[config.mk]
export PLATFORM = asap7
export DESIGN_NAME = mem_arbiter_n
export DESIGN_NICKNAME = d
export VERILOG_FILES = /design/src/rtl/mem_arbiter_n.sv
export SDC_FILE = /design/constraint.sdc
export NUM_CORES = 1
export LEC_CHECK = 0
export BUFFER_PORTS_ARGS = -buffer_cell BUFx2_ASAP7_75t_R
export CAP_MARGIN = 20
export CORE_ASPECT_RATIO = 0.8
export CORE_UTILIZATION = 29
export CORNER = WC
export DETAILED_ROUTE_END_ITERATION = 8
export PLACE_DENSITY = 0.47
export SYNTH_ARGS = -nofsm -noshare
export SYNTH_HDL_FRONTEND = slang
export SYNTH_SLANG_ARGS = --single-unit
[constraint.sdc]
# times in ps, capacitances in fF
create_clock -name clk -period 1320 [get_ports clk]
set_clock_uncertainty 5 [all_clocks]
set_input_delay 264 -clock clk [delete_from_list [all_inputs] [get_ports clk]]
set_output_delay 264 -clock clk [all_outputs]
set_load 10 [all_outputs]
[src/rtl/mem_arbiter_n.sv]
// mem_arbiter_n: N-channel arbiter and little-endian byte serialiser onto an 8-bit RAM/IO bus.
// Define MEM_ARB_FIXED_PRIO_EN to replace round-robin with fixed priority (lowest channel index wins).
module mem_arbiter_n #(
    parameter int NCH    = 2,
    parameter int ADDR_W = 32
) (
    input  logic                  clk,
    input  logic                  rst_n,
    input  logic                  rdy,
    input  logic [NCH-1:0]        req,
    input  logic [NCH-1:0]        we,
    input  logic [2*NCH-1:0]      len,
    input  logic [ADDR_W*NCH-1:0] addr,
    input  logic [32*NCH-1:0]     wdata,
    input  logic [NCH-1:0]        kill,
    output logic [NCH-1:0]        done,
    output logic [31:0]           rdata,
    output logic                  busy,
    input  logic [7:0]            mem_din,
    output logic [7:0]            mem_dout,
    output logic [31:0]           mem_a,
    output logic                  mem_wr
);
    localparam int GW = (NCH > 1) ? $clog2(NCH) : 1;

    typedef enum logic [1:0] {IDLE, RD, WR, DONE} state_e;

    state_e            state_q;
    logic [GW-1:0]     gnt_q;
`ifndef MEM_ARB_FIXED_PRIO_EN
    logic [GW-1:0]     ptr_q;
`endif
    logic [1:0]        last_q;     // index of the final byte of the transfer
    logic [2:0]        cnt_q;      // RD: cycles since first issue; WR: byte on the bus
    logic [ADDR_W-1:0] a_q;
    logic [31:0]       wdat_q;
    logic [31:0]       rdata_q;
    logic [7:0]        dout_q;
    logic              wr_q;
    logic [NCH-1:0]    done_q;

    logic              found_d;
    logic [GW-1:0]     sel_d;
    logic [1:0]        sel_last;
    logic [1:0]        cap_idx;
    logic [1:0]        nxt_idx;

    logic [1:0]        len_a   [NCH];
    logic [ADDR_W-1:0] addr_a  [NCH];
    logic [31:0]       wdata_a [NCH];

    for (genvar c = 0; c < NCH; c++) begin : g_unpack
        assign len_a[c]   = len[2*c +: 2];
        assign addr_a[c]  = addr[ADDR_W*c +: ADDR_W];
        assign wdata_a[c] = wdata[32*c +: 32];
    end

    always_comb begin
        found_d = 1'b0;
        sel_d   = '0;
`ifdef MEM_ARB_FIXED_PRIO_EN
        // Downward scan: the lowest requesting index is assigned last and wins.
        for (int k = NCH - 1; k >= 0; k--) begin
            if (req[k]) begin
                found_d = 1'b1;
                sel_d   = GW'(k);
            end
        end
`else
        // Scan from farthest to nearest after the pointer; the nearest requester wins.
        for (int k = NCH; k >= 1; k--) begin
            int idx;
            idx = int'(ptr_q) + k;
            if (idx >= NCH) idx = idx - NCH;
            if (req[GW'(idx)]) begin
                found_d = 1'b1;
                sel_d   = GW'(idx);
            end
        end
`endif
    end

    // Length code 2 is illegal and widened to a full word.
    assign sel_last = (len_a[sel_d] == 2'd2) ? 2'd3 : len_a[sel_d];
    assign cap_idx  = cnt_q[1:0] - 2'd1;
    assign nxt_idx  = cnt_q[1:0] + 2'd1;

    always_ff @(posedge clk) begin
        if (!rst_n) begin
            state_q <= IDLE;
            gnt_q   <= '0;
`ifndef MEM_ARB_FIXED_PRIO_EN
            ptr_q   <= GW'(NCH - 1);
`endif
            last_q  <= '0;
            cnt_q   <= '0;
            a_q     <= '0;
            wdat_q  <= '0;
            rdata_q <= '0;
            dout_q  <= '0;
            wr_q    <= 1'b0;
            done_q  <= '0;
        end else if (rdy) begin
            case (state_q)
                IDLE: begin
                    if (found_d) begin
                        gnt_q  <= sel_d;
`ifndef MEM_ARB_FIXED_PRIO_EN
                        ptr_q  <= sel_d;
`endif
                        last_q <= sel_last;
                        a_q    <= addr_a[sel_d];
                        wdat_q <= wdata_a[sel_d];
                        cnt_q  <= '0;
                        if (we[sel_d]) begin
                            state_q <= WR;
                            wr_q    <= 1'b1;
                            dout_q  <= wdata_a[sel_d][7:0];
                        end else begin
                            state_q <= RD;
                            rdata_q <= '0;
                        end
                    end
                end
                RD: begin
                    if (kill[gnt_q]) begin
                        state_q <= IDLE;
                    end else begin
                        // RAM answers one cycle after issue, so capture trails issue by one.
                        if (cnt_q != 3'd0) rdata_q[{cap_idx, 3'b000} +: 8] <= mem_din;
                        if (cnt_q == {1'b0, last_q} + 3'd1) begin
                            state_q <= DONE;
                            done_q  <= NCH'(1) << gnt_q;
                        end else if (cnt_q < {1'b0, last_q}) begin
                            a_q <= a_q + 1'b1;
                        end
                        cnt_q <= cnt_q + 3'd1;
                    end
                end
                WR: begin
                    if (cnt_q[1:0] == last_q) begin
                        state_q <= DONE;
                        wr_q    <= 1'b0;
                        done_q  <= NCH'(1) << gnt_q;
                    end else begin
                        cnt_q  <= cnt_q + 3'd1;
                        a_q    <= a_q + 1'b1;
                        dout_q <= wdat_q[{nxt_idx, 3'b000} +: 8];
                    end
                end
                DONE: begin
                    state_q <= IDLE;
                    done_q  <= '0;
                    cnt_q   <= '0;
                end
                default: state_q <= IDLE;
            endcase
        end
    end

    // NOTE: the write strobe is gated by rdy combinationally so a frozen bus never sees a write.
    assign mem_wr   = wr_q & rdy;
    assign mem_a    = 32'(a_q);
    assign mem_dout = dout_q;
    assign rdata    = rdata_q;
    assign done     = done_q;
    assign busy     = (state_q != IDLE);
endmodule
==> results of run 1 <==
synthesized netlist by cell type:
| master | count | area, um^2 |
|---|---|---|
| OR2x2_ASAP7_75t_R | 9 | 0.787 |
| AND3x1_ASAP7_75t_R | 82 | 7.17 |
| INVx1_ASAP7_75t_R | 107 | 4.68 |
| OAI22x1_ASAP7_75t_R | 1 | 0.146 |
| BUFx6f_ASAP7_75t_R | 3 | 0.437 |
| OR4x1_ASAP7_75t_R | 9 | 0.919 |
| AO211x2_ASAP7_75t_R | 1 | 0.233 |
| BUFx3_ASAP7_75t_R | 5 | 0.437 |
| AOI211x1_ASAP7_75t_R | 2 | 0.350 |
| NAND2x1_ASAP7_75t_R | 70 | 6.12 |
| OR5x1_ASAP7_75t_R | 7 | 0.816 |
| BUFx2_ASAP7_75t_R | 149 | 10.9 |
| OR3x1_ASAP7_75t_R | 32 | 2.80 |
| OR3x2_ASAP7_75t_R | 1 | 0.102 |
| OA31x2_ASAP7_75t_R | 1 | 0.219 |
| NOR3x1_ASAP7_75t_R | 1 | 0.160 |
| OA211x2_ASAP7_75t_R | 89 | 10.4 |
| AOI221x1_ASAP7_75t_R | 5 | 1.02 |
| OA221x2_ASAP7_75t_R | 1 | 0.233 |
| OA21x2_ASAP7_75t_R | 48 | 4.90 |
| OAI21x1_ASAP7_75t_R | 18 | 2.10 |
| AO31x2_ASAP7_75t_R | 1 | 0.233 |
| XNOR2x2_ASAP7_75t_R | 6 | 0.962 |
| AND2x2_ASAP7_75t_R | 26 | 2.27 |
| AO221x1_ASAP7_75t_R | 5 | 0.729 |
| NOR2x1_ASAP7_75t_R | 15 | 1.31 |
| OR4x2_ASAP7_75t_R | 3 | 0.350 |
| DFFHQNx1_ASAP7_75t_R | 116 | 33.8 |
| AOI21x1_ASAP7_75t_R | 13 | 1.52 |
| AO32x1_ASAP7_75t_R | 28 | 3.27 |
| AND4x1_ASAP7_75t_R | 3 | 0.306 |
| AO21x1_ASAP7_75t_R | 103 | 9.01 |
| BUFx4f_ASAP7_75t_R | 1 | 0.117 |
worst max-delay path, cell delays in order, from the launching register on:
cell and delay [ps]:
DFFHQNx1_ASAP7_75t_R 130, INVx1_ASAP7_75t_R 67, NAND2x1_ASAP7_75t_R 118, OA221x2_ASAP7_75t_R 78, OAI21x1_ASAP7_75t_R 76, BUFx2_ASAP7_75t_R 114, AO221x1_ASAP7_75t_R 67, OA211x2_ASAP7_75t_R 54
cell type report:
type / instances / area [um^2]
flip-flops and latches: 116 / 33.9
clock buffers: 22 / 7.26
repair buffers: 232 / 17.0
clock inverters: 10 / 1.11
multi-input cells: 580 / 58.4
inverters: 107 / 4.68
fillers: 1833 / 241
well taps: 126 / 3.67
final timing paths:
path              slack [ps]  cells past startpoint         to
setup / recovery         581                      7   mem_a[2]
hold / removal            89                      2  rdata[11]
setup reg to reg         581                      7   mem_a[2]
hold reg to reg           89                      2  rdata[11]
state kept, by name, indices dropped and copies added (netlist names):
name / flops
cnt_q: 3
ptr_q: 1
mem_dout: 8
last_q: 2
gnt_q: 1
done: 2
wdat_q: 32
state_q: 2
mem_a: 32
rdata: 32
wr_q: 1
where the power goes:
group	switching (W)	internal, W	total, W
registers	0.00000903	0.0000944	0.000104
logic	0.0000516	0.0000370	0.0000898
clock network	0.0000447	0.0000971	0.000142
metal layers:
metal  vias to the layer above  routed length [um]
M5                           0                 107
M4                         124                 243
M6                           0                   0
M3                         459                1230
M2                        4652                1440
M7                           -                   0
M1                        3471                   -
metrics by stage:
step | cells | instance area, um^2 | hold slack [ps] | setup slack (ps) | power, W
6_report | 1193 | 126 | 89.1 | 581 | 0.000335
5_1_grt | 1193 | 126 | 92.5 | 537 | 0.000346
4_1_cts | 1193 | 126 | 89.7 | 576 | 0.000339
3_5_place_dp | 1161 | 118 | 89.5 | 499 | 0.000197
3_3_place_gp | 1161 | 118 | 88.9 | 495 | 0.000197
2_1_floorplan | 961 | 109 | 90.0 | 699 | 0.000183
cells by family after synthesis:
logic type | Yosys count
and+or+nand+nor | 258
DFF | 116
buffers and inverters | 265
AOI/OAI and AO/OA | 316
xor gates and xnor gates | 6
==> flow_summary.json, run 1 <==
{
  "place.gp.congestion": 0.521,
  "most-common-layout-cells": "BUFx2_ASAP7_75t_R (227), DFFHQNx1_ASAP7_75t_R (114), INVx1_ASAP7_75t_R (107)",
  "worst_slew_margin_rel_pct": 23.9,
  "vdd_drop_max_mv": 1.23,
  "drt_wl_total_um": 3020,
  "area_growth_pct": 15.9,
  "yosysUniqueCellTypes": 33,
  "final_common_cell": "BUFx2_ASAP7_75t_R",
  "design.die.area_um2": 457,
  "grt_util_m2_pct": 20.4,
  "final_layout_size_suffix_gt1_share_pct": 42.4,
  "initial_utilization_pct": 29.6,
  "min-delay-start": "rdata[11]",
  "critical_path_arrival_ps": 833,
  "worst_slew_pin_slew_ps": 244,
  "timing.final.setup_violations": 0,
  "setup.worst_path.start_class": "flip-flop",
  "top_usage_layer": "M2",
  "leakagePower_nw": 1650,
  "slew_violations": 0,
  "cts.repair_timing.setup_buffer_count": 0,
  "design.final.nets": 1203,
  "fmax_mhz": 1350,
  "cts.hold.buffers_added": 0,
  "global_route.usage.m4_pct": 3.01,
  "drt_iter0_markers": 193,
  "maxCapViolations": 0,
  "synth_comb_area_leader": "compound AO/OA/AOI/OAI gates",
  "postRouteAntennaNets": 0,
  "outcome": "completed",
  "post_synthesis_instance_area_um2": 109,
  "n_antenna_cell": 0,
  "detail_routed_net_length_per_standard_cell_um": 2.53,
  "fin_tns_setup_ps": 0,
  "cts_buffers": 17,
  "ctsLongestPathBuffers": 2,
  "critPathKind": "flip-flop to flip-flop",
  "powerDensity_mw_per_mm2": 2660,
  "largest_net_degree_at_the_start_of_global_routing": 70,
  "io_buffer_count": 223,
  "synth_xor_xnor_area_share_pct": 0.885,
  "synth_cells": 961,
  "crit_path_start": "state_q[1]",
  "period_minus_slack_ps": 739,
  "synth_seq_cells": 116,
  "dr.pass1.iters": 4,
  "synth_fa_ha_area_share_pct": 0,
  "cts_tree": "built",
  "synth.net_count": 1110,
  "die_h_um": 19.3,
  "cts.root.buffer_cell": "BUFx8_ASAP7_75t_R",
  "clock_sinks": 116,
  "yosys_warnings": 1,
  "grt_setup_unrepaired": "no",
  "biggest_fanout_along_the_worst_timing_path": 29,
  "placement_rows": 63,
  "via_per_inst": 7.30,
  "syn_area_per_cell_um2": 0.113,
  "utilization_pct": 34.3,
  "ports": 225,
  "coreArea_um2": 367,
  "drc_errors": 0,
  "clkTransAtPathRegs_ps": 18,
  "critPathRequiredTime_ps": 1415,
  "vias": 8706,
  "globalRouteTotalUtil_pct": 7.90,
  "grt_pass1_vias": 7966,
  "seq_area_frac_synth_pct": 31.1,
  "globalRoutem3Util_pct": 13.2,
  "detailed_place_hpwl_um": 2180,
  "synth_compound_area_share_pct": 31.6,
  "grt_pass1_wl_um": 4480,
  "worstReg2RegStart": "state_q[1]",
  "h-tree-depth": 4,
  "insertion_delay_ps": 113,
  "min-delay-path-class": "flip-flop to flip-flop",
  "timing.final.crit_share_pct": 56.0,
  "post_cts.resized_instances": 0,
  "critical_path.endpoint_type": "flip-flop",
  "die_width_um": 23.7,
  "global_route.overflow_total": 0,
  "final-hold-violation-count": 0,
  "post_synthesis_simple_gate_area_fraction_pct": 21.3
}
(Power assumes the default switching activity.)
==> run 2: changes to the inputs <==
Settings changed: PLACE_DENSITY 0.47 to 0.49.
Clock period 1320 ps to 645 ps, I/O delays scaled along.
==> run 2 against run 1 <==
  * Worst setup slack got worse by 500 ps
  * Cell area barely moved
  * Non-clock buffer count up 6
  * Die area did not move
  * Count of clock-buffer cells in the layout down 1
  * Routed wire length shrank 1.5%
  * Sequential power increased by 100%
  * First-iteration DRC count grew 0.52%
  * Power is 98% higher
  * Combinational power increased by 110%
  * Critical endpoint is now done[0]
==> flow_summary.json, run 2 (same netlist as run 1, synthesis figures left out) <==
{
  "dr.pass1.iters": 4,
  "worst_hold_path_cells": 2,
  "final_common_cell": "BUFx2_ASAP7_75t_R",
  "critPathKind": "flip-flop to flip-flop",
  "biggest_fanout_along_the_worst_timing_path": 33,
  "total_power_w": 0.000665,
  "p_switching_w": 0.000216,
  "detail_routed_net_length_per_standard_cell_um": 2.48,
  "leakagePower_nw": 1650,
  "ports": 225,
  "sequentialPowerShare_pct": 31.6,
  "power_switching_share_pct": 32.5,
  "grt_setup_unrepaired": "no",
  "final-hold-violation-count": 0,
  "critical_path_arrival_ps": 661,
  "place.gp.congestion": 0.538,
  "drc_errors": 0,
  "worst_slew_margin_rel_pct": 20.3,
  "global_route.overflow_total": 0,
  "min-delay-start": "mem_din[3]",
  "combPwrFrac_pct": 27.9,
  "grt_pass1_vias": 7945,
  "fin_tns_setup_ps": 0,
  "m3_length_um": 1220,
  "critical_path.endpoint_type": "flip-flop",
  "final_layout_size_suffix_gt1_share_pct": 42.7,
  "maxCapViolations": 0,
  "worst_slew_pin_slew_ps": 255,
  "slew_violations": 0,
  "timing.reg2reg.worst_path_depth": 7,
  "drt_iter0_markers": 194,
  "min-delay-path-class": "primary input to flip-flop",
  "hold-path-endpoint": "rdata[3]",
  "rr_endpoint": "done[0]",
  "via_per_inst": 7.25,
  "insertion_delay_ps": 115,
  "drt_wl_total_um": 2980,
  "coreArea_um2": 367,
  "vdd_drop_max_mv": 2.81,
  "cts.root.buffer_cell": "BUFx8_ASAP7_75t_R",
  "sum_of_m4_wire_segment_lengths_after_detailed_routing_um": 260,
  "route.layer.m2.wl_um": 1370,
  "ctsLongestPathBuffers": 2,
  "outcome": "completed",
  "cts_buffers": 17,
  "multi_input_comb_area_um2": 58.4,
  "period_minus_slack_ps": 564,
  "vias": 8694,
  "powerDensity_mw_per_mm2": 5270,
  "placement.cell_area_um2": 118,
  "utilization_pct": 34.3,
  "die_width_um": 23.7,
  "setup.worst_path.start_class": "flip-flop",
  "design.die.area_um2": 457,
  "detailed_place_hpwl_um": 2170,
  "io_buffer_count": 223,
  "most-common-layout-cells": "BUFx2_ASAP7_75t_R (227), DFFHQNx1_ASAP7_75t_R (114), INVx1_ASAP7_75t_R (107)",
  "largest_net_degree_at_the_start_of_global_routing": 68,
  "die_h_um": 19.3,
  "final-instance-count-excl-fill": 1199,
  "post_cts.resized_instances": 0,
  "worstReg2RegStart": "cnt_q[1]",
  "design.final.nets": 1209,
  "cts.hold.buffers_added": 0,
  "fillerInstances": 1839,
  "reg2reg_setup_slack_ps": 81,
  "initial_utilization_pct": 29.6,
  "cts.repair_timing.setup_buffer_count": 0,
  "clkTransAtPathRegs_ps": 19,
  "fmax_mhz": 1770,
  "h-tree-depth": 4,
  "cts_tree": "built",
  "timing.final.crit_share_pct": 87.5,
  "n_antenna_cell": 0,
  "globalRouteTotalUtil_pct": 7.75,
  "ff_latch_area_um2": 33.9,
  "dp_cells": 1167,
  "clock_sinks": 116,
  "power.clock.fraction_pct": 40.6,
  "timing.final.setup_violations": 0,
  "placement_rows": 63,
  "critPathRequiredTime_ps": 741,
  "postRouteAntennaNets": 0,
  "finalInstanceArea_um2": 126,
  "p_int_w": 0.000447,
  "grt_pass1_wl_um": 4420,
  "area_growth_pct": 15.9
}
-- run 2: changes by cell type in the layout (fill, tap and decap cells not counted), sizes merged --
cell / before / now
INV: 116 / 117
BUF: 254 / 259
-- run 2: area by class of cell --
class / instances / share of cell area, %
tap: 126 / 2.91
inverter: 107 / 3.71
timing repair buffer: 238 / 14.0
sequential: 116 / 26.9
clock buffer: 21 / 5.16
multi-input combinational: 580 / 46.3
clock inverter: 11 / 0.983
-- run 2: power groups by stage --
stage	clock [W]	sequential (W)	combinational, W
after CTS	0.000274	0.000210	0.000187
after global routing	0.000280	0.000211	0.000195
final	0.000270	0.000210	0.000185
after detailed placement	0	0.000215	0.000187
after floorplan	0	0.000210	0.000163
after global placement	0	0.000215	0.000186
-- run 2: per-layer routing --
layer  GRT usage, %  part of all wire [%]  vias up
M7                0                     0        -
M6                0                     0        0
M5             2.44                   4.2        0
M4             3.13                   8.7      122
M3             12.9                    41      461
M2             19.7                    46     4628
M1                -                     -     3483
-- run 2: how the worst max path moves through the flow --
stage / startpoint / to / slack, ps / depth (start not counted)
2_1_floorplan: state_q[1] / rdata[10] / 87 / 9
3_3_place_gp: cnt_q[1] / done[1] / 88 / 7
3_5_place_dp: cnt_q[1] / done[1] / 88 / 7
4_1_cts: cnt_q[1] / done[1] / 74 / 7
5_1_grt: cnt_q[1] / done[1] / 58 / 7
6_report: cnt_q[1] / done[0] / 81 / 7
-- run 2: through the flow --
stage / setup slack, ps / hold slack, ps
2_1_floorplan: 86.6 / 90.0
3_3_place_gp: 88.4 / 89.0
3_5_place_dp: 87.7 / 89.7
4_1_cts: 74.3 / 49.0
5_1_grt: 58.1 / 49.3
6_report: 80.6 / 53.7
-- run 2: worst max-delay path, stage by stage, from the launching register on --
cell	delay, ps
DFFHQNx2_ASAP7_75t_R	116
BUFx2_ASAP7_75t_R	126
INVx1_ASAP7_75t_R	67
AND3x1_ASAP7_75t_R	38
OA211x2_ASAP7_75t_R	53
OA211x2_ASAP7_75t_R	59
OA211x2_ASAP7_75t_R	51
AO21x1_ASAP7_75t_R	34
==> run 3: changes to the inputs <==
Settings changed: CORE_UTILIZATION 29 to 45, PLACE_DENSITY 0.49 to 0.7.
==> run 3 against run 2 <==
  * Sequential share of layout area is 0.74 points higher
  * Sequential power hardly changed
  * Worst setup slack worse by 11 ps
  * Cell area is 2.7% lower
  * Clock power is 29% lower
  * Non-clock buffer count is 1 lower
  * Final cell count is 2.2% lower
  * Largest power group is now registers
==> flow_summary.json, run 3 (same netlist as run 1, synthesis figures left out) <==
{
  "final_common_cell": "BUFx2_ASAP7_75t_R",
  "critical_path.endpoint_type": "flip-flop",
  "rr_endpoint": "mem_a[6]",
  "critical_path.slowest_cell": "DFFHQNx1_ASAP7_75t_R",
  "outcome": "completed",
  "globalRouteTotalUtil_pct": 9.97,
  "n_antenna_cell": 0,
  "setup.worst_path.start_class": "flip-flop",
  "power_switching_share_pct": 32.7,
  "critical_path_arrival_ps": 661,
  "worst_slew_pin_slew_ps": 222,
  "drt_iter0_markers": 282,
  "worst_slew_margin_rel_pct": 30.7,
  "detailed_place_hpwl_um": 1900,
  "grt_pass1_vias": 7885,
  "post_cts.resized_instances": 0,
  "postRouteAntennaNets": 0,
  "design.final.nets": 1208,
  "coreArea_um2": 239,
  "die_width_um": 19.4,
  "vias": 8736,
  "cts.root.buffer_cell": "BUFx4_ASAP7_75t_R",
  "p_int_w": 0.000391,
  "ff_latch_area_um2": 33.9,
  "grt_setup_unrepaired": "no",
  "io_buffer_count": 223,
  "place.gp.congestion": 0.556,
  "vdd_drop_max_mv": 1.47,
  "min-delay-start": "mem_din[0]",
  "area_growth_pct": 12.8,
  "initial_utilization_pct": 45.6,
  "timing.final.crit_share_pct": 89.3,
  "clock_sinks": 116,
  "dr.pass1.iters": 4,
  "maxCapViolations": 0,
  "crit_path_max_incr_delay_ps": 125,
  "worst_path_dominant_cell_family": "compound AO/OA/AOI/OAI gates",
  "die_h_um": 15.9,
  "fin_worst_hold_slack_ps": 47.7,
  "worst_path_buf_inv": 1,
  "final_layout_size_suffix_gt1_share_pct": 42.6,
  "design.die.area_um2": 308,
  "slew_violations": 0,
  "preCtsSetupSlack_ps": 75.0,
  "drt_wl_total_um": 2570,
  "insertion_delay_ps": 121,
  "grt_pass1_wl_um": 3960,
  "worstReg2RegStart": "state_q[1]",
  "worst_case_setup_margin_in_the_final_layout_ps": 69.1,
  "power.clock.fraction_pct": 32.8,
  "fmax_mhz": 1740,
  "hold-path-endpoint": "rdata[8]",
  "biggest_fanout_along_the_worst_timing_path": 24,
  "largest_net_degree_at_the_start_of_global_routing": 72,
  "utilization_pct": 51.4,
  "timing.reg2reg.worst_path_depth": 6,
  "reg2reg_setup_slack_ps": 69,
  "timing.final.setup_violations": 0,
  "ports": 225,
  "powerDensity_mw_per_mm2": 4760,
  "global_route.overflow_total": 0,
  "fillerInstances": 1337,
  "via_per_inst": 7.45,
  "leakagePower_nw": 1580,
  "final-hold-violation-count": 0,
  "min-delay-path-class": "primary input to flip-flop",
  "cts_tree": "built",
  "p_switching_w": 0.000191,
  "ctsLongestPathBuffers": 2,
  "detail_routed_net_length_per_standard_cell_um": 2.19,
  "placement_rows": 51,
  "critPathRequiredTime_ps": 730,
  "total_power_w": 0.000584,
  "critPathKind": "flip-flop to flip-flop",
  "period_minus_slack_ps": 576,
  "most-common-layout-cells": "BUFx2_ASAP7_75t_R (228), DFFHQNx1_ASAP7_75t_R (114), INVx1_ASAP7_75t_R (107)",
  "cts_buffers": 17,
  "cts.repair_timing.setup_buffer_count": 0,
  "combPwrFrac_pct": 31.4,
  "multi_input_comb_area_um2": 58.4,
  "clkTransAtPathRegs_ps": 21,
  "worst_hold_path_cells": 2,
  "h-tree-depth": 4,
  "drc_errors": 0,
  "cp_cell_sequence": "INVx1, NAND2x1, OA221x2, OA21x2, OA211x2, AOI211x1",
  "fin_tns_setup_ps": 0,
  "sequentialPowerShare_pct": 35.8,
  "cts.hold.buffers_added": 0
}
-- run 3: cell count changes in the layout (fill, tap and decap cells not counted), sizes merged --
cell / before / now
INV: 117 / 112
BUF: 259 / 263
CKINVDC: 1 / 0
-- run 3: per-stage QoR --
stage	area, um^2	instances
2_1_floorplan	109	961
3_3_place_gp	117	1142
3_5_place_dp	117	1142
4_1_cts	123	1173
5_1_grt	123	1173
6_report	123	1173
-- run 3: area by class of cell --
type                            count  share of cell area, %
Multi-Input combinational cell    580                   47.6
Sequential cell                   116                   27.6
Timing Repair Buffer              237                   14.3
Clock buffer                       26                   3.97
Inverter                          107                   3.81
Tap cell                          102                   2.42
Clock inverter                      5                  0.321
-- run 3: layer usage --
metal | GRT usage, % | vias to the layer above | wire, um
M5 | 2.72 | 2 | 106
M7 | 0 | - | 0
M4 | 4.41 | 104 | 306
M1 | - | 3480 | -
M3 | 17.5 | 603 | 1070
M2 | 24.3 | 4547 | 1090
M6 | 0 | 0 | 0
-- run 3: worst max-delay path by stage --
| stage | from | endpoint | slack [ps] | depth (start not counted) |
|---|---|---|---|---|
| final | state_q[1] | mem_a[6] | 69 | 6 |
| after global routing | state_q[1] | mem_a[6] | 47 | 6 |
| after floorplan | state_q[1] | rdata[10] | 87 | 9 |
| after global placement | state_q[1] | mem_a[6] | 75 | 6 |
| after CTS | state_q[1] | mem_a[6] | 68 | 6 |
| after detailed placement | state_q[1] | mem_a[6] | 75 | 6 |
-- run 3: power groups by stage --
stage / combinational, W / sequential [W] / clock, W
after global placement: 0.000183 / 0.000214 / 0
after detailed placement: 0.000184 / 0.000214 / 0
after CTS: 0.000184 / 0.000209 / 0.000193
after global routing: 0.000192 / 0.000210 / 0.000199
final: 0.000184 / 0.000209 / 0.000191
after floorplan: 0.000163 / 0.000210 / 0
-- run 3: worst reg2reg max path, stage by stage (launching register included) --
cell	delay (ps)
DFFHQNx1_ASAP7_75t_R	125
INVx1_ASAP7_75t_R	66
NAND2x1_ASAP7_75t_R	61
OA221x2_ASAP7_75t_R	88
OA21x2_ASAP7_75t_R	82
OA211x2_ASAP7_75t_R	98
AOI211x1_ASAP7_75t_R	22
